==> config.mk <==
export PLATFORM = asap7
export DESIGN_NAME = pencase_coin_tx
export DESIGN_NICKNAME = d
export VERILOG_FILES = /design/src/rtl/pencase_pkg.sv /design/src/rtl/pencase_code_enc.sv /design/src/rtl/pencase_coin_tx.sv
export SDC_FILE = /design/constraint.sdc
export NUM_CORES = 1
export LEC_CHECK = 0
export ABC_AREA = 1
export BUFFER_PORTS_ARGS = -buffer_cell BUFx2_ASAP7_75t_R
export CAP_MARGIN = 40
export CORE_AREA = 1 1 7.4 7.6
export CORNER = TC
export CTS_CLUSTER_SIZE = 10
export DETAILED_ROUTE_END_ITERATION = 7
export DIE_AREA = 0 0 8.4 8.6
export SLEW_MARGIN = 20
export SYNTH_ARGS = -nofsm -noshare
export SYNTH_HDL_FRONTEND = slang
export SYNTH_SLANG_ARGS = --single-unit
==> constraint.sdc <==
# times in ps, capacitances in fF
create_clock -name clock -period 246 [get_ports clock]
set_clock_uncertainty 5 [all_clocks]
set_input_delay 36.9 -clock clock [delete_from_list [all_inputs] [get_ports clock]]
set_output_delay 36.9 -clock clock [all_outputs]
set_load 1 [all_outputs]
==> src/rtl/pencase_pkg.sv <==
// Shared coin-pattern definitions for the pen-case transmitter and detector.
// Both ends import this package so the colour/code table exists in one place only.
package pencase_pkg;

   localparam logic [1:0] COLOR_RED  = 2'b01;
   localparam logic [1:0] COLOR_BLUE = 2'b10;

   localparam logic [2:0] CODE_RED_P  = 3'b001;
   localparam logic [2:0] CODE_RED_A  = 3'b110;
   localparam logic [2:0] CODE_BLUE_P = 3'b011;
   localparam logic [2:0] CODE_BLUE_A = 3'b100;
   localparam logic [2:0] CODE_IDLE   = 3'b000;

   typedef enum logic [1:0] {
      SLOT_IDLE = 2'd0,
      SLOT_DATA = 2'd1,
      SLOT_GAP  = 2'd2
   } slot_e;

   // Receive-side lookup: frame bits (b2 b1 b0) back to a colour, 00 when no colour.
   function automatic logic [1:0] decode_code(input logic [2:0] code);
      logic [1:0] color;
      color = 2'b00;
      if (code == CODE_RED_P || code == CODE_RED_A)
         color = COLOR_RED;
      else if (code == CODE_BLUE_P || code == CODE_BLUE_A)
         color = COLOR_BLUE;
      return color;
   endfunction

endpackage

==> src/rtl/pencase_code_enc.sv <==
// Combinational colour + alternate-select to 3-bit coin code.
// valid is low for the two unused colour encodings.
module pencase_code_enc
   import pencase_pkg::*;
(
   input  logic [1:0] color,
   input  logic       alt,
   output logic [2:0] code,
   output logic       valid
);

   always_comb begin
      code  = CODE_IDLE;
      valid = 1'b0;
      case (color)
         COLOR_RED: begin
            code  = alt ? CODE_RED_A : CODE_RED_P;
            valid = 1'b1;
         end
         COLOR_BLUE: begin
            code  = alt ? CODE_BLUE_A : CODE_BLUE_P;
            valid = 1'b1;
         end
         default: begin
            code  = CODE_IDLE;
            valid = 1'b0;
         end
      endcase
   end

endmodule

==> src/rtl/pencase_coin_tx.sv <==
// Serial coin-pattern transmitter: one-entry request holding register, 3-phase
// frame counter, IDLE/DATA/GAP slot selection and detector resync pulses.
module pencase_coin_tx
   import pencase_pkg::*;
#(
   parameter int GAP_SLOTS   = 0,
   parameter bit SYNC_ON_RST = 1'b1
)
(
   input  logic       clock,
   input  logic       n_rst,
   input  logic       req_valid,
   output logic       req_ready,
   input  logic [1:0] req_color,
   input  logic       req_alt,
   input  logic       resync,
   output logic       coin,
   output logic       start,
   output logic       busy,
   output logic       done,
   output logic       err
);

   localparam int GAP_W = (GAP_SLOTS > 1) ? $clog2(GAP_SLOTS + 1) : 1;

   logic [1:0]       phase_reg, phase_next;
   slot_e            slot_reg, slot_next;
   logic [2:0]       frame_reg, frame_next;
   logic             hold_full_reg, hold_full_next;
   logic [2:0]       hold_code_reg, hold_code_next;
   logic [GAP_W-1:0] gap_cnt_reg, gap_cnt_next;
   logic             first_reg;
   logic             coin_reg, start_reg, busy_reg, done_reg, err_reg, ready_reg;

   logic [2:0] enc_code;
   logic       enc_valid;
   logic       xfer, sync_now, wrap;
   logic [1:0] bit_idx;

   pencase_code_enc u_enc (
      .color (req_color),
      .alt   (req_alt),
      .code  (enc_code),
      .valid (enc_valid)
   );

   assign xfer     = req_valid && ready_reg;
   assign sync_now = resync || (SYNC_ON_RST && first_reg);
   assign wrap     = (phase_reg == 2'd2);

   always_comb begin
      phase_next     = wrap ? 2'd0 : phase_reg + 2'd1;
      slot_next      = slot_reg;
      frame_next     = frame_reg;
      gap_cnt_next   = gap_cnt_reg;
      hold_full_next = hold_full_reg;
      hold_code_next = hold_code_reg;

      // A sync cycle parks the counter at phase 2 in an IDLE slot, so the
      // following edge is an ordinary wrap that picks the next slot fresh.
      if (sync_now) begin
         phase_next   = 2'd2;
         slot_next    = SLOT_IDLE;
         frame_next   = CODE_IDLE;
         gap_cnt_next = '0;
      end else if (wrap) begin
         if (hold_full_reg && gap_cnt_reg == '0) begin
            slot_next      = SLOT_DATA;
            frame_next     = hold_code_reg;
            gap_cnt_next   = GAP_W'(GAP_SLOTS);
            hold_full_next = 1'b0;
         end else if (gap_cnt_reg != '0) begin
            slot_next    = SLOT_GAP;
            frame_next   = CODE_IDLE;
            gap_cnt_next = gap_cnt_reg - GAP_W'(1);
         end else begin
            slot_next  = SLOT_IDLE;
            frame_next = CODE_IDLE;
         end
      end

      // Invalid colours complete the handshake but never occupy the register.
      if (xfer && enc_valid) begin
         hold_full_next = 1'b1;
         hold_code_next = enc_code;
      end

      bit_idx = 2'd2 - phase_next;
   end

   always_ff @(posedge clock or negedge n_rst) begin
      if (!n_rst) begin
         phase_reg     <= 2'd0;
         slot_reg      <= SLOT_IDLE;
         frame_reg     <= CODE_IDLE;
         hold_full_reg <= 1'b0;
         hold_code_reg <= CODE_IDLE;
         gap_cnt_reg   <= '0;
         first_reg     <= 1'b1;
         coin_reg      <= 1'b0;
         start_reg     <= 1'b0;
         busy_reg      <= 1'b0;
         done_reg      <= 1'b0;
         err_reg       <= 1'b0;
         ready_reg     <= 1'b0;
      end else begin
         phase_reg     <= phase_next;
         slot_reg      <= slot_next;
         frame_reg     <= frame_next;
         hold_full_reg <= hold_full_next;
         hold_code_reg <= hold_code_next;
         gap_cnt_reg   <= gap_cnt_next;
         first_reg     <= 1'b0;
         coin_reg      <= sync_now ? 1'b0 : frame_next[bit_idx];
         start_reg     <= sync_now;
         busy_reg      <= hold_full_next || (slot_next != SLOT_IDLE);
         done_reg      <= !sync_now && wrap && (slot_reg == SLOT_DATA);
         err_reg       <= xfer && !enc_valid;
         ready_reg     <= !hold_full_next;
      end
   end

   assign coin      = coin_reg;
   assign start     = start_reg;
   assign busy      = busy_reg;
   assign done      = done_reg;
   assign err       = err_reg;
   assign req_ready = ready_reg;

endmodule

==> results of run 1 <==
## cell families after synthesis
family,count (synthesis)
buf+inv,19
simple gates,24
xor+xnor,1
other cells,2
compound gates,20
flops,18
## critical path: stages, from the launching register on
cell and delay [ps]:
DFFASRHQNx1 74, NAND2x2 37, NOR2x2 24, NOR2x2 15, NOR2x2 17, NAND2x2 14
## cell usage in the layout, fill, tap and decap left out, drive strengths merged
master and n:
AND2 3, AND3 2, AND4 1, AO21 4, AOI21 3, AOI211 1, BUF 19, DFFASRHQN 18
INV 17, NAND2 6, NOR2 12, OA21 4, OAI21 8, TIEHI 18, TIELO 1, XOR2 1
## metrics by stage
stage | cells | util, % | power (W)
floorplan | 101 | - | 0.000149
global placement | 160 | 38.1 | 0.000161
finish | 166 | 39.4 | 0.000211
detailed placement | 160 | 38.1 | 0.000162
global route | 166 | 39.4 | 0.000219
CTS | 166 | 39.4 | 0.000213
## per-layer routing
layer	vias to the layer above	global-route usage, %
M2	385	6.82
M3	16	5.83
M4	7	2.07
M7	-	0
M5	0	1.52
M1	304	-
M6	0	0
## area by class of cell
class | count | area (sq um) | area share, %
clock buffer | 4 | 0.394 | 2.42
inverter | 17 | 0.816 | 5.02
multi-input combinational | 45 | 4.90 | 30.1
sequential | 18 | 6.82 | 41.9
tap | 48 | 1.40 | 8.60
tie | 19 | 0.831 | 5.11
timing repair buffer | 15 | 1.11 | 6.81
## worst min-delay path by stage
stage,end,cells past startpoint
floorplan,first_reg,0
global placement,frame_reg[2],1
detailed placement,frame_reg[2],1
CTS,frame_reg[2],2
global route,start,2
finish,start,2
## synthesized netlist by cell type, drive strengths merged
cell / number / share of area (%)
AO21: 4 / 2.7
AND3: 2 / 1.4
NOR2: 12 / 9.5
OA21: 4 / 3.2
OAI21: 8 / 7.3
AND4: 1 / 0.79
AOI21: 3 / 2.7
DFFASRHQN: 18 / 53
TIELO: 1 / 0.34
BUF: 2 / 1.7
NAND2: 6 / 5.9
AND2: 3 / 2.0
AOI211: 1 / 1.4
TIEHI: 1 / 0.34
INV: 17 / 6.4
XOR2: 1 / 1.2
## power by group through the flow
| stage | Sequential, W | Clock [W] | Combinational [W] |
|---|---|---|---|
| CTS | 0.0000996 | 0.0000534 | 0.0000605 |
| global route | 0.000100 | 0.0000558 | 0.0000632 |
| finish | 0.0000992 | 0.0000519 | 0.0000596 |
| global placement | 0.000101 | 0 | 0.0000596 |
| floorplan | 0.0000960 | 0 | 0.0000535 |
| detailed placement | 0.000102 | 0 | 0.0000599 |
## repair_timing
action	CTS	global route
endpoints found under the hold margin	18	0
hold buffers	2	0
endpoints found under the setup margin	0	0
==> summary.md, run 1 <==
| Metric | Value |
|---|---|
| Die area | a little over 70 sq um |
| Clock power frac | 24.6% |
| Largest family of logic cells by synthesized area | simple AND/OR/NAND/NOR gates |
| Layout fillers | 217 |
| Final hold viol count | 0 |
| Worst VDD drop | 2.34 mV |
| Final setup TNS | 0 ps |
| Largest net degree at the start of global routing | 19 |
| Worst flop-to-flop path startpoint | first_reg |
| Arrival @ worst endpoint | 227 ps |
| Netlist cell types | 21 |
| Setup WS post-layout | 42.7 ps |
| Period utilization | 82.6% |
| Initial Util | 31.1% |
| R2r worst-path depth | 5 |
| Wl on M2 | 68 microns |
| Setup-failing EPs final | 0 |
| Clock Tree Buf Depth | 2 |
| Yosys warns | 1 |
| Setup crit end | busy |
| Hold Crit Class | input pin to async pin |
| Total CTS buffers | 3 |
| Avg Vias per Cell | approximately 4.3 |
| Post-CTS Setup Bufs | 0 |
| Max Clock Freq | between 4000 and 5000 MHz |
| Max FO, Critical Path | 8 |
| Seq/Total Area, Yosys | 53.1% |
| Routed WL per cell | 1.02 microns |
| Setup Crit Path Kind | flop to flop |
| Resized cells post-CTS | 0 |
| DR DRC count | 0 |
| Detailed Route Iter0 Violations | 8 |
| Adder-cell share of the synthesized area | 0% |
| Grt total ovfl | 0 |
| FF-to-FF End | busy |
| Routed length on M4 | 15 microns |
| Vias in the first global route | 734 |
| Pwr per Cell Area | around 13000 nW/um^2 |
| CTS tree | built |
| Worst Setup End Kind | flop |
| WL M3 | 81 microns |
| Sw frac | between 30% and 40% |
| RePlAce Congestion | 0.506 |
| Post-DRT Antenna Nets | 0 |
| Skew-Pair Late Insertion Delay | 44 ps |
| Ant. Diodes | 0 |
| Unrepaired setup endpoints after global routing | false |
| Avg Inst Size Synth | about 0.15 sq um |
| Pleak | 9.23 nW |
| Clock root buffer master | BUFx2 |
| Synth Register Bits | 18 |
| Startpoint Class | flop |
| XOR/XNOR Fraction of Synth Area | under 10% |
| Core Region | roughly 41 sq um |
| WL final | about 170 microns |
| Worst reg-to-reg setup slack | 43 ps |
| IO Count | 13 |
| H-tree level count | 1 |
| Post-Synthesis Cells | 84 |
| Post-route cell area | 16.3 sq um |
| Worst Max-Slew Pin Slew | 79.1 ps |
| Sw Pwr | 0.0000707 W |
| CP Data Required Time | about 270 ps |
| CTS clk-pin slew, worst paths | 31 ps |
| Synth-to-layout area growth | 26.7% |
| Die W | between 8 and 9 microns |
| Fin Hold WS | roughly 6.1 ps |
| Worst Setup SP | first_reg |
| Row count | 24 |
| Dpl hpwl | 140 microns |
| Outcome | finished, final reports clean |
| Worst slack at placement | 42.7 ps |
| Final Max Tran Viols | 0 |
| Mapped Area | 12.8 sq um |
| First-pass GRT wire length | 295 microns |
| Simple-Gate Fraction of Synth Area | 19.6% |
| Gr usage total | 3.28% |
| Routed via count | 712 |
| Share of power burned in registers | 47.1% |
| Clock sink count | 18 |
| Die H | 8.60 microns |
| Top Metal Used | M5 |
| Pre-antenna DRT Iters | 2 |
| Slew headroom | 75.3% |
| DP Area | between 15 and 20 sq um |
| Final Net Count | ~130 |
| Minimum clock period | 203 ps |
| Post-synthesis compound-gate area fraction | ~17% |
| Port buffer count | 12 |
| Combinational power share | 28.3% |
| Maxcap violations | 0 |
| Internal Power | roughly 0.00014 W |
| Fraction of layout cells with a size suffix above 1 | 32.2% |
No activity file was read; power rests on OpenSTA's default activity.
==> run 2, diff against run 1 <==
Clock period 246 ps to 190 ps, I/O delays scaled along.
==> run 2 against run 1 <==
- the flow now finishes with violations (setup timing)
- sequential share of layout area down 3.4 points
- via count is 7.4% higher
- clock power up 32%
- register-to-register slack lost 43 ps
- wire length grew 14%
- flip-flop and latch count stayed put
- design area is 9.0% higher
- global-route usage up 0.39 points
- total power grew 36%
- critical path type unchanged
- non-clock buffer count is 13 higher
- die area unchanged
==> summary.md, run 2 (synthesis gave the netlist of run 1 again) <==
| Metric | Value |
|---|---|
| Total CTS buffers | 3 (unchanged) |
| Row count | 24 (unchanged) |
| Vias in the first global route | 820 (+12%) |
| Period utilization | 100% (+17 points) |
| Fin util | 42.9% (+3.5 points) |
| Pleak | 11.5 nW (+25%) |
| H-tree level count | 1 (unchanged) |
| Combinational power share | 31.3% (+3.0 points) |
| Cell Count Post-Placement | 166 (+3.8%) |
| Final Net Count | 139 (+10%) |
| M3 GRT Util | 7.78% (+1.9 points) |
| Clock sink count | 18 (unchanged) |
| M4 usage in global routing | 1.89% (-0.18 points) |
| WL final | 193 microns (+14%) |
| Worst Setup End Kind | flop |
| Most frequent cells in the layout | BUFx2, DFFASRHQNx1, TIEHIx1 |
| Clock root buffer master | BUFx2 |
| Ant. Diodes | 0 (unchanged) |
| Pwr per Cell Area | 16100 nW/um^2 (+24%) |
| Worst Max-Slew Pin Slew | 76.7 ps (-2.36 ps) |
| M2 Track Usage GR | 7.24% (+0.42 points) |
| Unrepaired setup endpoints after global routing | true |
| Fraction of layout cells with a size suffix above 1 | 40.5% (+8.3 points) |
| Wl on M2 | 72 microns (+5.9%) |
| Pwr Total | 0.000286 W (+36%) |
| Die H | 8.60 microns (unchanged) |
| CTS clk-pin slew, worst paths | 32 ps (about the same) |
| Hold Crit Class | input pin to flop |
| Skew-Pair Late Insertion Delay | 45 ps (about the same) |
| Die area | 72.2 sq um (unchanged) |
| Gr usage total | 3.67% (+0.39 points) |
| Die W | 8.40 microns (unchanged) |
| DP Area | 16.3 sq um (+3.8%) |
| Clock power frac | 24.0% (-0.6 points) |
| Avg Vias per Cell | 4.27 (-0.36%) |
| Worst reg-to-reg setup slack | -0.07 ps (-43 ps) |
| Fin Hold WS | 3.05 ps (-3.04 ps) |
| Cell Count, Final, Fillers Out | 179 (+7.8%) |
| Routed length on M4 | 16 microns (+6.7%) |
| Failing checks | setup timing |
| Routed WL per cell | 1.08 microns (+5.3%) |
| RePlAce Congestion | 0.493 (-2.5%) |
| Startpoint Class | flop |
| Final hold viol count | 0 (unchanged) |
| Setup WS post-layout | -0.0742 ps (-42.8 ps) |
| CP Data Required Time | 213 ps (-56 ps) |
| Busiest grt layer | M3 |
| Clock Tree Buf Depth | 2 (unchanged) |
| Internal Power | 0.000190 W (+36%) |
| Setup Crit Path Kind | flop to flop |
| Max Clock Freq | 5260 MHz (+6.9%) |
| Setup-failing EPs final | 1 (+1) |
| Arrival @ worst endpoint | 213 ps (-13 ps) |
| Worst VDD drop | 3.63 mV (+55%) |
| Pre-antenna DRT Iters | 2 (unchanged) |
| Final Max Tran Viols | 0 (unchanged) |
| Detailed Route Iter0 Violations | 9 (+1) |
| Sw frac | 33.5% (about the same) |
| Initial Util | 31.1% (unchanged) |
| Leading cell type in the layout, fill and taps excluded | BUFx2 |
| Port buffer count | 12 (unchanged) |
| Post-route cell area | 17.7 sq um (+9.0%) |
| Share of power burned in registers | 44.7% (-2.4 points) |
| Routed via count | 765 (+7.4%) |
| Synth-to-layout area growth | 38.0% |
| Core Region | 41.3 sq um (unchanged) |
| Dpl hpwl | 151 microns (+7.5%) |
| First-pass GRT wire length | 342 microns (+16%) |
| Slew headroom | 76.0% (+0.74 points) |
| IO Count | 13 (unchanged) |
| Minimum clock period | 190 ps (-13.2 ps) |
| Maxcap violations | 0 (unchanged) |
| Grt total ovfl | 0 (unchanged) |
| DR DRC count | 0 (unchanged) |
| Max FO, Critical Path | 4 (-4) |
| WL M3 | 102 microns (+26%) |
| Largest net degree at the start of global routing | 18 (-1) |
| Post-DRT Antenna Nets | 0 (unchanged) |
| CTS tree | built |
| Outcome | finished with violations |
| Sw Pwr | 0.0000958 W (+35%) |
-- run 2: cell types whose count changed in the layout (fill, tap and decap cells not counted), moves of 2 or more --
| cell | previous run | this run |
|---|---|---|
| BUFx2 | 17 | 20 |
| BUFx3 | 1 | 8 |
| BUFx6f | 0 | 3 |
| NOR2x1 | 9 | 7 |
| NOR2x2 | 3 | 5 |
-- run 2: area by class of cell --
cell class                 instances  area (sq um)
timing repair buffer              28          2.38
multi-input combinational         45          5.07
fill                             235          23.6
inverter                          17         0.831
sequential                        18          6.82
tap                               48          1.40
clock buffer                       4         0.394
tie                               19         0.831
-- run 2: stage by stage --
| step | TNS (ps) | worst slack [ps] |
|---|---|---|
| floorplan | -5.88 | -3.55 |
| global placement | -12.2 | -6.67 |
| detailed placement | -16.6 | -8.15 |
| CTS | -0.218 | -0.218 |
| global route | -15.8 | -6.48 |
| finish | -0.0742 | -0.0742 |
-- run 2: worst paths after layout --
| check | end | from | cells after the start |
|---|---|---|---|
| worst max-delay path | coin | phase_reg[1] | 5 |
| worst min-delay path | hold_code_reg[0] | req_alt | 3 |
| worst max register to register | coin | phase_reg[1] | 5 |
| worst min register to register | done | slot_reg[1] | 1 |
| max in group asynchronous | frame_reg[0] | n_rst | 5 |
| min in group asynchronous | first_reg | n_rst | 4 |
-- run 2: what timing repair did --
item                       in CTS  in global routing
resized for setup               5                  1
setup endpoints to repair       3                  6
pin swaps                       1                  2
hold endpoints to repair       19                  0
setup buffers                   3                  1
hold buffers                    5                  0
-- run 2: power groups by stage --
stage               registers (W)  logic (W)  clock network [W]
floorplan                0.000124  0.0000688                  0
global placement         0.000131  0.0000823                  0
detailed placement       0.000131  0.0000827                  0
CTS                      0.000128  0.0000889          0.0000692
global route             0.000129  0.0000950          0.0000723
finish                   0.000128  0.0000893          0.0000687
-- run 2: critical path: stages, from the launching register on --
cell         delay (ps)
DFFASRHQNx1          77
BUFx3                34
NOR2x2               15
AND2x4               21
OAI21x1              11
OAI21x1               9
-- run 2: layer usage --
layer,share of wire [%],vias to the layer above
M4,8.3,4
M7,0,-
M1,-,330
M3,53,27
M6,0,0
M2,37,404
M5,1.0,0
